`src/rtl/pc_redirect_ctrl.sv`:
```
// pc_redirect_ctrl: owns the fetch PC and sequences every PC change.
// Redirect requests come from Decode (JAL) and Execute (branch/JALR).
// Execute has priority over Decode, and Decode has priority over the
// sequential PC+4 step.
// A redirect that arrives while fetch is stalled is parked in a pending
// register (state HOLD). It is applied on the first cycle the stall is
// released.
// Optional feature macro: PC_REDIRECT_COUNT_EN. When it is defined, a
// 32-bit counter counts the cycles in which a redirect is loaded into the PC.
// When it is undefined, oRedirectCount is tied to zero.
//
// Handshake: these are not valid/ready channels. iDecRedirect and
// iExRedirect are single-cycle requests that are always accepted; iStallF
// only decides whether a request is applied now or parked in HOLD.
module pc_redirect_ctrl #(
    parameter logic [31:0] RESET_PC = 32'h0000_0000,
    parameter int          XLEN     = 32
) (
    input  logic            iClk,
    input  logic            iRstN,
    input  logic            iStallF,
    input  logic            iDecRedirect,
    input  logic [XLEN-1:0] iDecTarget,
    input  logic            iExRedirect,
    input  logic [XLEN-1:0] iExTarget,
    output logic [XLEN-1:0] oPC,
    output logic [XLEN-1:0] oPCPlus4,
    output logic            oFetchValid,
    output logic            oFlushD,
    output logic            oFlushE,
    output logic            oHold,
    output logic [31:0]     oRedirectCount,
    output logic [1:0]      oDbgState
);

    typedef enum logic [1:0] {
        ST_BOOT = 2'd0,
        ST_RUN  = 2'd1,
        ST_HOLD = 2'd2
    } state_t;

    // Source of a parked redirect: an EX-sourced entry can only be replaced by Execute.
    localparam logic SRC_DEC = 1'b0;
    localparam logic SRC_EX  = 1'b1;

    localparam logic [XLEN-1:0] ALIGN_MASK = {{(XLEN-2){1'b1}}, 2'b00};
    localparam logic [XLEN-1:0] PC_STEP    = XLEN'(4);

    state_t          state, state_n;
    logic [XLEN-1:0] pc, pc_n;
    logic            pend_src, pend_src_n;
    logic [XLEN-1:0] pend_tgt, pend_tgt_n;
    logic            load;

    // State, PC and pending register; reset drops any parked redirect silently
    always_ff @(posedge iClk or negedge iRstN) begin
        if (!iRstN) begin
            state    <= ST_BOOT;
            pc       <= RESET_PC;
            pend_src <= SRC_DEC;
            pend_tgt <= '0;
        end else begin
            state    <= state_n;
            pc       <= pc_n;
            pend_src <= pend_src_n;
            pend_tgt <= pend_tgt_n;
        end
    end

    // Next-state, next-PC and flush/status decode
    always_comb begin
        state_n     = state;
        pc_n        = pc;
        pend_src_n  = pend_src;
        pend_tgt_n  = pend_tgt;
        load        = 1'b0;
        oFetchValid = 1'b0;
        oFlushD     = 1'b0;
        oFlushE     = 1'b0;
        oHold       = 1'b0;
        unique case (state)
            ST_BOOT: begin
                // The first cycle out of reset fetches nothing useful; redirects are ignored
                state_n = ST_RUN;
            end
            ST_RUN: begin
                oFetchValid = 1'b1;
                if (iExRedirect) begin
                    oFlushD = 1'b1;
                    oFlushE = 1'b1;
                    if (!iStallF) begin
                        pc_n = iExTarget & ALIGN_MASK;
                        load = 1'b1;
                    end else begin
                        pend_src_n = SRC_EX;
                        pend_tgt_n = iExTarget & ALIGN_MASK;
                        state_n    = ST_HOLD;
                    end
                end else if (iDecRedirect) begin
                    oFlushD = 1'b1;
                    if (!iStallF) begin
                        pc_n = iDecTarget & ALIGN_MASK;
                        load = 1'b1;
                    end else begin
                        pend_src_n = SRC_DEC;
                        pend_tgt_n = iDecTarget & ALIGN_MASK;
                        state_n    = ST_HOLD;
                    end
                end else if (!iStallF) begin
                    pc_n = pc + PC_STEP;
                end
            end
            ST_HOLD: begin
                oHold = 1'b1;
                // A newer Execute redirect always replaces the parked one.
                // A Decode redirect may replace it only if the parked entry also came from Decode.
                if (iExRedirect) begin
                    oFlushD    = 1'b1;
                    oFlushE    = 1'b1;
                    pend_src_n = SRC_EX;
                    pend_tgt_n = iExTarget & ALIGN_MASK;
                end else if (iDecRedirect && pend_src == SRC_DEC) begin
                    oFlushD    = 1'b1;
                    pend_src_n = SRC_DEC;
                    pend_tgt_n = iDecTarget & ALIGN_MASK;
                end
                if (!iStallF) begin
                    pc_n       = pend_tgt_n;
                    load       = 1'b1;
                    pend_src_n = SRC_DEC;
                    pend_tgt_n = '0;
                    state_n    = ST_RUN;
                end
            end
            default: begin
                state_n = ST_BOOT;
            end
        endcase
    end

`ifdef PC_REDIRECT_COUNT_EN
    logic [31:0] redirect_count;

    // Count the cycles in which a redirect target is written into the PC
    always_ff @(posedge iClk or negedge iRstN) begin
        if (!iRstN) begin
            redirect_count <= '0;
        end else if (load) begin
            redirect_count <= redirect_count + 32'd1;
        end
    end

    assign oRedirectCount = redirect_count;
`else
    assign oRedirectCount = 32'd0;
`endif

    assign oPC       = pc;
    assign oPCPlus4  = pc + PC_STEP;
    assign oDbgState = state;

endmodule

```
`config.mk`:
```
export PLATFORM = ihp-sg13g2
export DESIGN_NAME = pc_redirect_ctrl
export DESIGN_NICKNAME = d
export VERILOG_FILES = /design/src/rtl/pc_redirect_ctrl.sv
export SDC_FILE = /design/constraint.sdc
export NUM_CORES = 1
export LEC_CHECK = 0
export BUFFER_PORTS_ARGS = -buffer_cell sg13g2_buf_4
export CAP_MARGIN = 20
export CELL_PAD_IN_SITES_DETAIL_PLACEMENT = 0
export CELL_PAD_IN_SITES_GLOBAL_PLACEMENT = 1
export CORE_MARGIN = 22
export CORE_UTILIZATION = 45
export CTS_CLUSTER_SIZE = 6
export DETAILED_ROUTE_END_ITERATION = 10
export MAX_ROUTING_LAYER = Metal4
export PLACE_DENSITY_LB_ADDON = 0.1
export SYNTH_ARGS = -nofsm -noshare
export SYNTH_HDL_FRONTEND = slang
export SYNTH_SLANG_ARGS = --single-unit
```
`constraint.sdc`:
```
create_clock -name iClk -period 2 [get_ports iClk]
set_input_delay 0.2 -clock iClk [delete_from_list [all_inputs] [get_ports iClk]]
set_output_delay 0.2 -clock iClk [all_outputs]
set_load 0.005 [all_outputs]
```
`ihp-sg13g2_excerpts/config.mk`:
```
# Some lines of ihp-sg13g2/config.mk
# A value set with ?= is a default, which the design's own settings replace.
export DONT_USE_CELLS += \
sg13g2_lgcp_1 \
sg13g2_sighold \
sg13g2_slgcp_1 \
sg13g2_dfrbp_2
export MIN_ROUTING_LAYER    ?= Metal2
export MAX_ROUTING_LAYER    ?= Metal5
```
`ihp-sg13g2_excerpts/tech.lef`:
```
# Some lines of ihp-sg13g2/lef/sg13g2_tech.lef
LAYER Metal2
  TYPE ROUTING ;
  DIRECTION VERTICAL ;
  PITCH 0.48 ;
  WIDTH 0.20 ;
END Metal2
LAYER Metal3
  TYPE ROUTING ;
  DIRECTION HORIZONTAL ;
  PITCH 0.42 ;
  WIDTH 0.20 ;
END Metal3
LAYER Metal4
  TYPE ROUTING ;
  DIRECTION VERTICAL ;
  PITCH 0.48 ;
  WIDTH 0.20 ;
END Metal4
LAYER Metal5
  TYPE ROUTING ;
  DIRECTION HORIZONTAL ;
  PITCH 0.42 ;
  WIDTH 0.20 ;
END Metal5
# Some lines of ihp-sg13g2/lef/sg13g2_stdcell.lef
SITE CoreSite
  CLASS CORE ;
  SIZE 0.48 BY 3.78 ;
END CoreSite
```
`ihp-sg13g2_excerpts/setRC.tcl`:
```
# Some lines of ihp-sg13g2/setRC.tcl
# kohm/um and pF/um, for estimates until the routed wires are extracted.
set_layer_rc -layer Metal2 -resistance 2.53519E-03 -capacitance 1.69121E-04
set_layer_rc -layer Metal3 -resistance 1.54329E-03 -capacitance 1.82832E-04
set_layer_rc -layer Metal4 -resistance 6.31424E-04 -capacitance 1.66454E-04
set_layer_rc -layer Metal5 -resistance 6.84051E-04 -capacitance 8.57431E-05
set_wire_rc -signal -resistance 2.07259E-03 -capacitance 1.73072E-04
set_wire_rc -clock -resistance 2.48603E-03 -capacitance 1.44812E-04
```
`ihp-sg13g2_excerpts/cells.lib`:
```
/* Parts of the Liberty data used for synthesis and timing (excerpt, values as in the source).
   Cells: for some kinds of gate, the type with the most total area after synthesis (run 1). Some
   cells of the worst setup path after synthesis (run 1) are included. Delay tables are given for
   some arcs of that path, cut to the rows and columns near its slews and loads. Of an arc's
   conditions, only those that set its delay on the path are kept. Other cells, attributes and
   tables are omitted. */
/* ihp-sg13g2/lib/sg13g2_stdcell_typ_1p20V_25C.lib */
library (sg13g2_stdcell_typ_1p20V_25C) {
  delay_model : table_lookup;
  capacitive_load_unit (1,pf);
  leakage_power_unit : "1pW";
  time_unit : "1ns";
  voltage_unit : "1V";
  input_threshold_pct_fall : 50;
  input_threshold_pct_rise : 50;
  nom_temperature : 25;
  nom_voltage : 1.2;
  output_threshold_pct_fall : 50;
  output_threshold_pct_rise : 50;
  slew_lower_threshold_pct_fall : 20;
  slew_lower_threshold_pct_rise : 20;
  slew_upper_threshold_pct_fall : 80;
  slew_upper_threshold_pct_rise : 80;
  operating_conditions (sg13g2_stdcell_typ_1p20V_25C) {
    process : 1;
    temperature : 25;
    voltage : 1.2;
  }
  lu_table_template (TIMING_DELAY_7x7ds1) {
    variable_1 : input_net_transition;
    variable_2 : total_output_net_capacitance;
  }
  cell (sg13g2_a21o_1) {
    area : 12.7008;
    pin (X) {
      direction : "output";
      function : "((A1*A2)+B1)";
      timing () {
        related_pin : "A1";
        timing_sense : positive_unate;
        timing_type : combinational;
        when : "!B1";
        cell_fall (TIMING_DELAY_7x7ds1) {
          index_1 ("0.174, 0.3294");
          index_2 ("0.001, 0.0234");
          values ( \
            "0.142003, 0.208081", \
            "0.171254, 0.24099" \
          );
        }
      }
    }
    pin (A1) {
      direction : "input";
      capacitance : 0.00271758;
      rise_capacitance : 0.00270998;
      fall_capacitance : 0.00272519;
    }
    pin (A2) {
      direction : "input";
      capacitance : 0.00280734;
      rise_capacitance : 0.00285139;
      fall_capacitance : 0.00276328;
    }
    pin (B1) {
      direction : "input";
      capacitance : 0.00263163;
      rise_capacitance : 0.00269596;
      fall_capacitance : 0.00256731;
    }
  }
  cell (sg13g2_a221oi_1) {
    area : 14.5152;
    cell_leakage_power : 157.856;
    pin (Y) {
      direction : "output";
      function : "!((A1*A2)+(B1*B2)+C1)";
    }
    pin (A1) {
      direction : "input";
      capacitance : 0.00296655;
      rise_capacitance : 0.00294125;
      fall_capacitance : 0.00299185;
    }
    pin (A2) {
      direction : "input";
      capacitance : 0.00300247;
      rise_capacitance : 0.00305076;
      fall_capacitance : 0.00295419;
    }
    pin (B1) {
      direction : "input";
      capacitance : 0.00292453;
      rise_capacitance : 0.00291621;
      fall_capacitance : 0.00293285;
    }
    pin (B2) {
      direction : "input";
      capacitance : 0.00302059;
      rise_capacitance : 0.00308525;
      fall_capacitance : 0.00295594;
    }
    pin (C1) {
      direction : "input";
      capacitance : 0.0028559;
      rise_capacitance : 0.00293337;
      fall_capacitance : 0.00277843;
    }
  }
  cell (sg13g2_buf_4) {
    area : 14.5152;
    pin (X) {
      direction : "output";
      function : "A";
      timing () {
        related_pin : "A";
        timing_sense : positive_unate;
        timing_type : combinational;
        cell_fall (TIMING_DELAY_7x7ds1) {
          index_1 ("0.0186, 0.0966");
          index_2 ("0.001, 0.0936, 0.156");
          values ( \
            "0.0624446, 0.126646, 0.162059", \
            "0.0998451, 0.165055, 0.200625" \
          );
        }
      }
    }
    pin (A) {
      direction : "input";
      capacitance : 0.00370215;
      rise_capacitance : 0.0038592;
      fall_capacitance : 0.00354511;
    }
  }
  cell (sg13g2_dfrbpq_1) {
    area : 48.9888;
    cell_leakage_power : 510.516;
    pin (Q) {
      direction : "output";
      function : "IQ";
      timing () {
        related_pin : "CLK";
        timing_sense : non_unate;
        timing_type : rising_edge;
        cell_rise (TIMING_DELAY_7x7ds1) {
          index_1 ("0.0186, 0.0966");
          index_2 ("0.001, 0.0234");
          values ( \
            "0.156312, 0.221556", \
            "0.193883, 0.259702" \
          );
        }
      }
    }
    pin (CLK) {
      direction : "input";
      capacitance : 0.00276968;
      rise_capacitance : 0.00296935;
      fall_capacitance : 0.00253673;
    }
    pin (D) {
      direction : "input";
      capacitance : 0.00141962;
      rise_capacitance : 0.00140953;
      fall_capacitance : 0.00142972;
    }
    pin (RESET_B) {
      direction : "input";
      capacitance : 0.00508666;
      rise_capacitance : 0.00509659;
      fall_capacitance : 0.00507838;
    }
    ff (IQ,IQN) {
      clear : "RESET_B'";
      clocked_on : "CLK";
      next_state : "D";
    }
  }
  cell (sg13g2_mux2_1) {
    area : 18.144;
    cell_leakage_power : 246.339;
    pin (X) {
      direction : "output";
      function : "(!S*A0)+(S*A1)";
    }
    pin (A0) {
      direction : "input";
      capacitance : 0.00278055;
      rise_capacitance : 0.00282301;
      fall_capacitance : 0.00273808;
    }
    pin (A1) {
      direction : "input";
      capacitance : 0.00288461;
      rise_capacitance : 0.0029269;
      fall_capacitance : 0.00284232;
    }
    pin (S) {
      direction : "input";
      capacitance : 0.00505031;
      rise_capacitance : 0.00509659;
      fall_capacitance : 0.00500403;
    }
  }
  cell (sg13g2_nand4_1) {
    area : 10.8864;
    pin (Y) {
      direction : "output";
      function : "!(A*B*C*D)";
      timing () {
        related_pin : "D";
        timing_sense : negative_unate;
        timing_type : combinational;
        cell_fall (TIMING_DELAY_7x7ds1) {
          index_1 ("0.0186, 0.0966");
          index_2 ("0.001, 0.0234");
          values ( \
            "0.0829563, 0.26089", \
            "0.108794, 0.289985" \
          );
        }
      }
    }
    pin (A) {
      direction : "input";
      capacitance : 0.00287103;
      rise_capacitance : 0.00290247;
      fall_capacitance : 0.00283958;
    }
    pin (B) {
      direction : "input";
      capacitance : 0.00301034;
      rise_capacitance : 0.00310698;
      fall_capacitance : 0.00291369;
    }
    pin (C) {
      direction : "input";
      capacitance : 0.00302907;
      rise_capacitance : 0.00313842;
      fall_capacitance : 0.00291972;
    }
    pin (D) {
      direction : "input";
      capacitance : 0.00299934;
      rise_capacitance : 0.00312127;
      fall_capacitance : 0.00287742;
    }
  }
  cell (sg13g2_nor3_2) {
    area : 16.3296;
    pin (Y) {
      direction : "output";
      function : "!(A+B+C)";
      timing () {
        related_pin : "A";
        timing_sense : negative_unate;
        timing_type : combinational;
        cell_rise (TIMING_DELAY_7x7ds1) {
          index_1 ("0.0186, 0.0966");
          index_2 ("0.001, 0.0468");
          values ( \
            "0.0698204, 0.274513", \
            "0.0948904, 0.301871" \
          );
        }
      }
    }
    pin (A) {
      direction : "input";
      capacitance : 0.00575969;
      rise_capacitance : 0.00569391;
      fall_capacitance : 0.00582547;
    }
    pin (B) {
      direction : "input";
      capacitance : 0.0057518;
      rise_capacitance : 0.00575015;
      fall_capacitance : 0.00575344;
    }
    pin (C) {
      direction : "input";
      capacitance : 0.00557185;
      rise_capacitance : 0.00574315;
      fall_capacitance : 0.00540054;
    }
  }
  cell (sg13g2_o21ai_1) {
    area : 9.072;
    cell_leakage_power : 126.64;
    pin (Y) {
      direction : "output";
      function : "!((A1+A2)*B1)";
    }
    pin (A1) {
      direction : "input";
      capacitance : 0.00337155;
      rise_capacitance : 0.00346418;
      fall_capacitance : 0.00327892;
    }
    pin (A2) {
      direction : "input";
      capacitance : 0.0033406;
      rise_capacitance : 0.00352754;
      fall_capacitance : 0.00315366;
    }
    pin (B1) {
      direction : "input";
      capacitance : 0.00320963;
      rise_capacitance : 0.00329962;
      fall_capacitance : 0.00311964;
    }
  }
}
```
# Yosys cells after proc, flatten, opt, wreduce, memory -nomap -nowiden
# Index checks and enable logic that the tools add are counted.
# op_classes
add_sub_neg,1
n_eq_ne,8
muxes,37
n_bitwise,1
n_reduce_logical,8
# ops
op,n
2-to-1 mux 32 bit,13
case mux 32 bit (2 select lines),2
"adder 32 x 3 -> 32 bit, second input constant",1
2-to-1 mux 1 bit,15
"inequality test 3 bit, second input constant",3
2-to-1 mux 2 bit,4
case mux 2 bit (3 select lines),1
AND reduction 5 bit,1
"inequality test 2 bit, second input constant",2
"inequality test 4 bit, second input constant",1
case mux 1 bit (2 select lines),2
AND reduction 4 bit,1
AND reduction 3 bit,1
"== test 2 x 1 -> 1 bit, second input constant",1
"== test 2 bit, second input constant",1
logical NOT 2 bit,1
AND reduction 2 bit,1
nonzero test 2 bit,1
OR reduction 2 bit,1
logical AND 1 bit,1
NOT 1 bit,1
# totals
ff_bits,67
inputBits,69
out_inout_bits,102

# Depth between registers and ports, before layout
# Gate-level depths: netlist (run 1).
# logic_depth
ltp_word,6
depth_mapped,10
mapped_depth_nobuf,7

# Worst setup path before layout (run 1)
# OpenSTA, ideal clock, no wires.
# synth_timing
kind,reg2reg
start,reg pc[2] (netlist: oPC[2])
end,reg pc[18] (netlist: oPC[18])
arrival_time_ns,1.185
required_time_ns,1.861
setup_slack_ns,0.676
path_stages_with_launch,9
path_buffers,3
period_less_slack_ns,1.324
path_cell_list,dfrbpq_1 > buf_16 > nand4_1 > buf_4 > nor3_2 > buf_8 > nand4_1 > a21o_1 > a221oi_1
# synth_via
elab_chain_len,5
# synth_lines
item,line,source
"start, declared",50,"logic [XLEN-1:0] pc, pc_n;"
"start signal, assigned",64,pc <= pc_n;
adder 32 x 3 -> 32 bit,110,pc_n = pc + PC_STEP;
2-to-1 mux 32 bit,109,end else if (!iStallF) begin
2-to-1 mux 32 bit,99,end else if (iDecRedirect) begin
2-to-1 mux 32 bit,88,if (iExRedirect) begin
case mux 32 bit (2 select lines),81,unique case (state)
# No other way between the ends. The select of a mux whose other input is x is not followed.
# A chain may end at the register's enable or synchronous reset.

# Worst setup path after layout (run 1)
# layout_timing
start,reg pc[5] (netlist: oPC[5])
end,out oPCPlus4[20]
# layout_via
elab_chain_len,1
# layout_lines
item,line,source
adder 32 x 3 -> 32 bit,159,assign oPCPlus4 = pc + PC_STEP;
"end, declared",27,"output logic [XLEN-1:0] oPCPlus4,"
# No other way between the ends.

# Cells and area after synthesis (run 1), for the excerpt's cell types
# synth_cells_by_type
cell_type,n,area_um2
dfrbpq_1,67,3282.2
mux2_1,50,907.2
o21ai_1,69,626.0
a221oi_1,33,479.0
nand4_1,21,228.6
a21o_1,9,114.3
buf_4,5,72.6
nor3_2,1,16.3
types not in the excerpt (29),425,3944.8
total,680,9671.0

# Cell delays on the worst setup path before layout (run 1)
# OpenSTA, ideal clock, no wires.
# synth_launch
kind,reg2reg
launch_clock_arrival_ns,0.0000
# synth_path_arcs
cell_type,arc,edges,in_slew_ns,fanout,load_cap_pF,arc_delay_ns,t_out_ns
dfrbpq_1,CLK -> Q,rise -> rise,0.0000,2,0.0223,0.2094,0.2094
buf_16,A -> X,rise -> rise,0.0990,8,0.0258,0.0994,0.3087
nand4_1,A -> Y,rise -> fall,0.0242,1,0.0036,0.0794,0.3882
buf_4,A -> X,fall -> fall,0.0825,7,0.0291,0.1128,0.5009
nor3_2,A -> Y,fall -> rise,0.0386,1,0.0087,0.1108,0.6117
buf_8,A -> X,rise -> rise,0.1035,10,0.0306,0.1077,0.7194
nand4_1,D -> Y,rise -> fall,0.0324,4,0.0138,0.1895,0.9089
a21o_1,A1 -> X,fall -> fall,0.1849,1,0.0030,0.1498,1.0587
a221oi_1,A2 -> Y,fall -> rise,0.0295,1,0.0014,0.1265,1.1852
# synth_capture
arrival_time_ns,1.1852
required_time_ns,1.8612
setup_slack_ns,0.6760

==> results.toml, run 1 <==
[floorplan]
n_tap_cell = 0
pin_count = 171
dieArea_um2 = 36330
dieHeight_um = 190.6
initial_core_util = 0.4600
die_w_um = 190.6
num_rows = 38
core_um2 = 21030

[setup_path]
regToRegEndpoint = "oPC[18]$_DFFE_PN0P_"
setup.worst_path.class = "register to primary output"
cp-start-kind = "register"
r2r_setup_slack_ns = 0.39
path_cells = "nand4_1 -> buf_2 -> nor3_2 -> buf_1 -> nand3_1 -> xnor2_1 -> buf_4"
arrival_ns = 1.76
crit_required_ns = 1.80
crit_family = "simple AND/OR/NAND/NOR gates"
reg2regPathDepth = 6
cp_num_buf_inv = 3
cp_max_fo = 8
slowest_stage = "nor3_2"
end_kind = "primary output"
critPathMaxStageDelay_ns = 0.28
r2r_start = "oPC[5]$_DFFE_PN0P_"

[job]
cap_violations = 0

[sta]
finalSetupViolations = 0
grt_setup_unrepaired = "true"
maxSlewViolCount = 0
drv_fanout = 1
finalHoldViolations = 0
tightest_slew_ns = 0.3316
slew_headroom = 0.8678
fin_crit_ns = 1.961
holdWs_ns = 0.1282
max_freq_mhz = 509.9
fin_worst_skew_ns = 0.009766
finalCritPeriodShare = 0.9807

[synthesis]
yosysWarningCount = 1
synth_comb_area_leader = "compound AO/OA/AOI/OAI gates"
ys.flop_type = "dfrbpq_1"
synth_area_um2 = 9673
syn_inst = 680
synth_compound_area_frac = 0.1998
synth_xor_area_frac = 0.04353
synth-simple-area-share = 0.1970
ys_types = 37
syn_avg_cell_area_um2 = 14.22
synth_seq_area_share = 0.3394
synth.area.mux_share = 0.09587
yosys_register_bits = 67

[final_layout]
utilization = 0.5895
drive_gt1_frac = 0.1988
area_growth_pct = 28.16
fillCellCount = 1167
final_cell_mix = "buf_4, buf_1, o21ai_1"
final_common_cell = "buf_4"
fin_area_um2 = 12400
diodes = 0
fin_nets = 923

[clock_tree]
ctsLongestPathBuffers = 2
cts_buffers = 17
tritoncts = "done"
clock_latency_ns = 0.30
holdBufCountCts = 0
root_buffer = "buf_8"
clkTransAtPathRegs_ns = 0.03
ctsHtreeMaxLevel = 4
cts_num_sinks = 67

[routing]
wirelength_um = 28580
wl_metal3_um = 13300
drtPass1Iterations = 5
routed_wire_length_per_instance_um = 33.05
dr_total_vias = 5732
viasPerCell = 6.627
wl_metal4_um = 1518
ant_nets = 0
drc_errors = 0
metal2_length_um = 13770
initialDrtViolationCount = 298

[place]
place_congestion = 0.7124
place_hpwl_um = 22970
port_buffers = 134
dpl_cell_area_um2 = 11500

[global_route]
antenna_found_initial = 0
grt_max_degree = 17
grt_pass1_vias = 5868
grt_pass1_wl_um = 42530
grt_use_total = 0.1445
gr-total-overflow = 0

[run_status]
outcome = "complete, but fails checks"
violations = "fanout limit"

[power]
pwr_density_cell_nw_per_um2 = 594.3
max-vdd-ir-drop_uv = 9952
p_leak_nw = 623.3

[hold_path]
hold_path_class = "primary input to asynchronous set/reset pin"
==> cell families after synthesis <==
logic type | count (synthesis)
flops | 67
compound gates | 181
other cells | 1
buf+inv | 138
mux | 51
simple gates | 213
xor+xnor | 29
==> state kept, by name (all words and copies together), names as in the netlist <==
| register | count |
|---|---|
| oDbgState | 2 |
| oPC | 32 |
| pend_src | 1 |
| pend_tgt | 32 |
==> metrics by stage <==
step | worst slack [ns] | setup TNS [ns] | power [mW] | cells
floorplan | 0.6760 | 0 | 4.423 | 711
global placement | 0.3157 | 0 | 5.530 | 830
detailed placement | 0.3173 | 0 | 5.605 | 830
CTS | 0.002486 | 0 | 7.376 | 860
global route | -0.07838 | -0.1309 | 7.746 | 865
finish | 0.03865 | 0 | 7.367 | 865
==> worst register-to-register path, stage by stage, from the launching register on <==
cell and delay [ns]:
dfrbpq_1 0.24, nand4_1 0.14, buf_2 0.15, nor3_2 0.28, nand4_1 0.36, a21o_1 0.17
a221oi_1 0.14
==> repair_timing <==
| item | CTS | global route |
|---|---|---|
| gates resized for setup | 1 | 5 |
| setup buffers | 0 | 5 |
| pin swaps | 0 | 7 |
| setup endpoints to repair | 1 | 9 |
==> power by group <==
part           switching [mW]  total [mW]  internal [mW]
sequential              0.417        3.05           2.63
clock                   0.539        1.75           1.22
combinational            1.21        2.56           1.35
total                    2.17        7.37           5.20
==> layer usage <==
layer,GRT usage,part of all wire
Metal4,0.004078,0.053
Metal5,-,0
Metal3,0.1700,0.47
Metal2,0.2517,0.48
==> layout make-up <==
type	count	area [µm²]	area share
clock buffers	17	749.3	0.06045
clock inverters	13	70.76	0.005708
inverters	40	219.5	0.01771
multi-input cells	474	5213	0.4205
flip-flops and latches	67	3286	0.2651
tie cells	32	232.2	0.01874
repair buffers	222	2625	0.2118
==> worst max path at each step <==
stage                                   start                   to  slack (ns)  cells after the start
after floorplan            oPC[2]$_DFFE_PN0P_  oPC[18]$_DFFE_PN0P_        0.68                      8
after global placement     oPC[3]$_DFFE_PN0P_         oPCPlus4[29]        0.32                      7
after detailed placement   oPC[3]$_DFFE_PN0P_         oPCPlus4[29]        0.32                      7
after CTS                 oPC[13]$_DFFE_PN0P_         oPCPlus4[25]       0.002                      6
after global routing      oPC[10]$_DFFE_PN0P_         oPCPlus4[20]       -0.08                      6
final                      oPC[5]$_DFFE_PN0P_         oPCPlus4[20]        0.04                      7
==> cell usage after synthesis, types with 2 or more instances <==
cell | number | area share
a21o_1 | 9 | 0.012
a21oi_1 | 28 | 0.026
a221oi_1 | 33 | 0.050
a22oi_1 | 41 | 0.046
and2_1 | 15 | 0.014
and3_1 | 2 | 0.0026
and4_1 | 7 | 0.011
buf_1 | 59 | 0.044
buf_2 | 24 | 0.023
buf_4 | 5 | 0.0075
buf_8 | 9 | 0.022
dfrbpq_1 | 67 | 0.34
inv_1 | 39 | 0.022
mux2_1 | 50 | 0.094
nand2_1 | 61 | 0.046
nand2b_1 | 16 | 0.015
nand3_1 | 17 | 0.016
nand3b_1 | 6 | 0.0079
nand4_1 | 21 | 0.024
nor2_1 | 36 | 0.027
nor2b_1 | 4 | 0.0038
nor3_1 | 13 | 0.012
nor4_1 | 3 | 0.0034
o21ai_1 | 69 | 0.065
or2_1 | 6 | 0.0056
or3_1 | 2 | 0.0026
xnor2_1 | 24 | 0.036
xor2_1 | 5 | 0.0075
Power figures use the tool's default switching activity.
==> run 2, diff against run 1 <==
--- a/config.mk
+++ b/config.mk
@@ -14,7 +14,8 @@
 export CTS_CLUSTER_SIZE = 6
 export DETAILED_ROUTE_END_ITERATION = 10
 export MAX_ROUTING_LAYER = Metal4
-export PLACE_DENSITY_LB_ADDON = 0.1
+export PLACE_DENSITY = 0.87
+export RECOVER_POWER = 25
 export SYNTH_ARGS = -nofsm -noshare
 export SYNTH_HDL_FRONTEND = slang
 export SYNTH_SLANG_ARGS = --single-unit
==> run 2 against run 1 <==
Compared with the run above: the run still ends with fanout limit unresolved; clock power about the same; total power about the same; wire length decreased by 1.6%; hold slack got worse by 0.016 ns; clock skew increased by 0.0046 ns; largest power group unchanged; highest routed layer unchanged; critical path depth decreased by 1; count of clock-buffer cells in the layout unchanged.
==> results.toml, run 2 (synthesis gave the netlist of run 1 again) <==
[sta]
fin_worst_skew_ns = 0.01441
finalCritPeriodShare = 0.9382
finalHoldViolations = 0
slew_headroom = 0.8242
finalSetupViolations = 0
fin_tns_setup_ns = 0
maxSlewViolCount = 0
fin_crit_ns = 1.876
drv_fanout = 1
tightest_slew_ns = 0.4407
max_freq_mhz = 532.9
holdWs_ns = 0.1117

[final_layout]
diodes = 0
final_cell_mix = "buf_4, buf_1, o21ai_1"
fin_nets = 923
drive_gt1_frac = 0.1988
instances_no_fill = 865
area_growth_pct = 28.47
fin_area_um2 = 12430
final_common_cell = "buf_4"

[setup_path]
slowest_stage = "and4_2"
critPathMaxStageDelay_ns = 0.28
cp-start-kind = "register"
path_cells = "and4_2 -> and4_2 -> buf_1 -> nand4_1 -> xnor2_1 -> buf_4"
end_kind = "primary output"
arrival_ns = 1.68
crit_required_ns = 1.80
cp_max_fo = 7
worst_path_most_repeated_cell = "and4_2"
setup.worst_path.class = "register to primary output"

[place]
dp.cells = 830
port_buffers = 134
place_hpwl_um = 22850
place_congestion = 0.6976
dpl_cell_area_um2 = 11510

[run_status]
violations = "fanout limit"
outcome = "complete, but fails checks"

[routing]
ant_nets = 0
viasPerCell = 6.639
dr_total_vias = 5743
drc_errors = 0
drtPass1Iterations = 4
initialDrtViolationCount = 352
wirelength_um = 28120
routed_wire_length_per_instance_um = 32.50

[floorplan]
n_tap_cell = 0
num_rows = 38
die_w_um = 190.6
core_um2 = 21030
pin_count = 171
dieArea_um2 = 36330
initial_core_util = 0.4600
dieHeight_um = 190.6

[global_route]
grt_max_degree = 17
gr-total-overflow = 0
antenna_found_initial = 0
grt_use_total = 0.1447
grt_pass1_wl_um = 42780
grt_pass1_vias = 5857

[clock_tree]
root_buffer = "buf_8"
tritoncts = "done"
cts_buffers = 17
holdBufCountCts = 0
cts_num_sinks = 67
clkTransAtPathRegs_ns = 0.03
ctsLongestPathBuffers = 2
ctsHtreeMaxLevel = 4
clock_latency_ns = 0.30

[power]
p_leak_nw = 624.6
pwr_density_cell_nw_per_um2 = 592.6
max-vdd-ir-drop_uv = 8852

[job]
cap_violations = 0

[hold_path]
hold_path_class = "primary input to register"
## run 2: cell count changes in the layout (fill, tap and decap cells not counted), moves of 2 or more
cell / previous run / this run
buf_8: 2 / 4
buf_2: 6 / 4
and4_1: 7 / 5
and4_2: 1 / 3
## run 2: layout make-up
cell class / instances / area (µm²)
Clock buffer: 17 / 749.3
Clock inverter: 13 / 70.76
Fill cell: 1148 / 8602
Inverter: 40 / 219.5
Multi-Input combinational cell: 474 / 5224
Sequential cell: 67 / 3284
Tie cell: 32 / 232.2
Timing Repair Buffer: 222 / 2647
## run 2: worst paths after layout
path | from | endpoint | slack (ns) | cells past startpoint
min reg2reg | pend_tgt[0]$_DFFE_PN0P_ | pend_tgt[0]$_DFFE_PN0P_ | 0.27 | 1
min in group asynchronous | iRstN | oPC[31]$_DFFE_PN0P_ | 0.18 | 1
max | oPC[13]$_DFFE_PN0P_ | oPCPlus4[24] | 0.12 | 6
max reg2reg | oDbgState[0]$_DFFE_PN0P_ | oPC[26]$_DFFE_PN0P_ | 0.33 | 8
max in group asynchronous | iRstN | oPC[11]$_DFFE_PN0P_ | 1.11 | 4
min | iStallF | pend_tgt[23]$_DFFE_PN0P_ | 0.11 | 3
## run 2: repair_timing
action,in CTS,in global routing
pin swaps,2,7
gates resized for setup,0,9
setup buffers,2,3
endpoints found under the setup margin,7,12
## run 2: per-stage QoR
stage          power [mW]  utilization  worst slack, ns
4_1_cts             7.372       0.5875          0.01041
5_1_grt             7.749       0.5909        -0.001450
6_report            7.365       0.5909           0.1236
3_5_place_dp        5.626       0.5475           0.2057
3_3_place_gp        5.537       0.5475           0.2656
2_1_floorplan       4.423            -           0.6760
## run 2: worst max-delay path, delay by kind of cell, from the launching register on
family | cells | cell delay [ns]
and+or+nand+nor | 3 | 0.75
buffers and inverters | 2 | 0.26
DFF | 1 | 0.24
xor gates and xnor gates | 1 | 0.12
## run 2: power by group
group | switching, mW | total, mW | internal [mW]
Clock | 0.500 | 1.72 | 1.21
Combinational | 1.23 | 2.59 | 1.36
Sequential | 0.429 | 3.06 | 2.63
Total | 2.16 | 7.36 | 5.20
## run 2: routing by layer
layer | track usage | wire length (µm)
Metal2 | 0.2590 | 13860
Metal3 | 0.1640 | 12540
Metal4 | 0.005437 | 1720
Metal5 | - | 0
==> run 3, diff against run 2 <==
--- a/config.mk
+++ b/config.mk
@@ -14,7 +14,7 @@
 export CTS_CLUSTER_SIZE = 6
 export DETAILED_ROUTE_END_ITERATION = 10
 export MAX_ROUTING_LAYER = Metal4
-export PLACE_DENSITY = 0.87
+export PLACE_DENSITY = 0.92
 export RECOVER_POWER = 25
 export SYNTH_ARGS = -nofsm -noshare
 export SYNTH_HDL_FRONTEND = slang
==> run 3 against run 2 <==
Compared with the run above: the run still ends with fanout limit unresolved; wire length shrank 2.4%; sequential power hardly changed; first-iteration DRC count shrank 2.8%; clock skew down 0.0079 ns; final area fell by 0.76%; clock power about the same; hold slack better by 0.059 ns; via count fell by 0.33%; sequential share of layout area is 0.19 points higher; core utilization fell by 0.45 points; critical path depth is the same; largest power group unchanged.
==> results.toml, run 3 (synthesis gave the netlist of run 1 again) <==
[routing]
wirelength_um = 27440
ant_nets = 0
initialDrtViolationCount = 342
viasPerCell = 6.633
metal2_length_um = 13780
drc_errors = 0
wl_metal3_um = 12350
routed_wire_length_per_instance_um = 31.80
drtPass1Iterations = 5
wl_metal4_um = 1310
dr_total_vias = 5724

[place]
place_congestion = 0.7020
place_hpwl_um = 22440
pre_cts_slack_ns = 0.2618
port_buffers = 134
dp.cells = 829

[floorplan]
pin_count = 171
dieHeight_um = 190.6
initial_core_util = 0.4600
dieArea_um2 = 36330
n_tap_cell = 0
die_w_um = 190.6
core_um2 = 21030
num_rows = 38

[final_layout]
area_growth_pct = 27.50
instances_no_fill = 863
diodes = 0
final_cell_mix = "buf_4, buf_1, o21ai_1"
final_common_cell = "buf_4"
utilization = 0.5865
drive_gt1_frac = 0.1912
fin_nets = 921

[sta]
max_freq_mhz = 527.2
holdWs_ns = 0.1702
grt_setup_unrepaired = "true"
slew_headroom = 0.7872
fin_crit_ns = 1.897
tightest_slew_ns = 0.5337
finalWorstSetupSlack_ns = 0.1032
finalHoldViolations = 0
finalSetupViolations = 0
maxSlewViolCount = 0
finalCritPeriodShare = 0.9484
drv_fanout = 1
fin_worst_skew_ns = 0.006559

[setup_path]
cp-start-kind = "register"
critPathMaxStageDelay_ns = 0.26
slowest_stage = "and4_2"
crit_required_ns = 1.80
cp_max_fo = 6
setup.worst_path.class = "register to primary output"
reg2regPathDepth = 8
end_kind = "primary output"
path_cells = "and4_2 -> nand4_1 -> buf_1 -> nor3_1 -> xnor2_1 -> buf_4"
arrival_ns = 1.70

[job]
cap_violations = 0

[clock_tree]
root_buffer = "buf_8"
holdBufCountCts = 0
cts_num_sinks = 67
cts_buffers = 17
clkTransAtPathRegs_ns = 0.03
clock_latency_ns = 0.30
ctsLongestPathBuffers = 2
ctsHtreeMaxLevel = 4
tritoncts = "done"

[run_status]
violations = "fanout limit"
outcome = "complete, but fails checks"

[power]
power_mw = 7.322
p_int_mw = 5.180
power_frac_clock = 0.234
p_sw_frac = 0.2924
p_comb_frac = 0.348
net-switching-power_mw = 2.141
pwr_density_cell_nw_per_um2 = 593.7
p_leak_nw = 636.0
max-vdd-ir-drop_uv = 11980
share_seq_of_total_power = 0.418

[global_route]
grt_max_degree = 17
gr-total-overflow = 0
grt_pass1_vias = 5783
antenna_found_initial = 0
grt_use_total = 0.1397
grt_pass1_wl_um = 41230

[hold_path]
hold_path_class = "primary input to register"
min_path_cells = 4
## run 3: metal layers
layer   vias up  global-route usage  part of all wire
Metal5        -                   -                 0
Metal4        0            0.004078             0.048
Metal3      234              0.1585              0.45
Metal2     2733              0.2507              0.50
Metal1     2757                   -                 -
## run 3: final cells by class
class | instances | area (µm²)
Fill cell | 1117 | 8696
Timing Repair Buffer | 220 | 2578
Multi-Input combinational cell | 474 | 5200
Sequential cell | 67 | 3282
Tie cell | 32 | 232.2
Clock buffer | 17 | 749.3
Inverter | 40 | 219.5
Clock inverter | 13 | 70.76
## run 3: what timing repair did
item,in CTS,in global routing
setup buffers,2,2
resized for setup,1,2
setup endpoints to repair,3,8
pin swaps,1,3
## run 3: metrics by stage
step / setup TNS [ns] / instance area (µm²)
floorplan: 0 / 9898
global placement: 0 / 11470
detailed placement: 0 / 11470
CTS: 0 / 12320
global route: -0.05768 / 12330
finish: 0 / 12330
## run 3: final timing paths
| kind | from | to | slack, ns |
|---|---|---|---|
| worst min register to register | pend_tgt[0]$_DFFE_PN0P_ | pend_tgt[0]$_DFFE_PN0P_ | 0.27 |
| worst max register to register | oDbgState[0]$_DFFE_PN0P_ | pend_tgt[29]$_DFFE_PN0P_ | 0.33 |
| max in group asynchronous | iRstN | oPC[12]$_DFFE_PN0P_ | 1.18 |
| worst max-delay path | oPC[13]$_DFFE_PN0P_ | oPCPlus4[25] | 0.10 |
| worst min-delay path | iDecTarget[26] | oPC[26]$_DFFE_PN0P_ | 0.17 |
| min in group asynchronous | iRstN | pend_tgt[25]$_DFFE_PN0P_ | 0.27 |
## run 3: worst max-delay path, delay by kind of cell (launching register included)
family                 cells  cell delay [ns]
XOR/XNOR                   1             0.15
buffers and inverters      2             0.29
flip-flops                 1             0.24
AND/OR/NAND/NOR            3             0.71
## run 3: power by group through the flow
| stage | logic (mW) | registers [mW] | clock network (mW) |
|---|---|---|---|
| after floorplan | 1.54 | 2.88 | 0 |
| after global routing | 2.78 | 3.12 | 1.78 |
| after global placement | 2.47 | 3.03 | 0 |
| after CTS | 2.56 | 3.05 | 1.72 |
| final | 2.55 | 3.06 | 1.72 |
| after detailed placement | 2.53 | 3.07 | 0 |
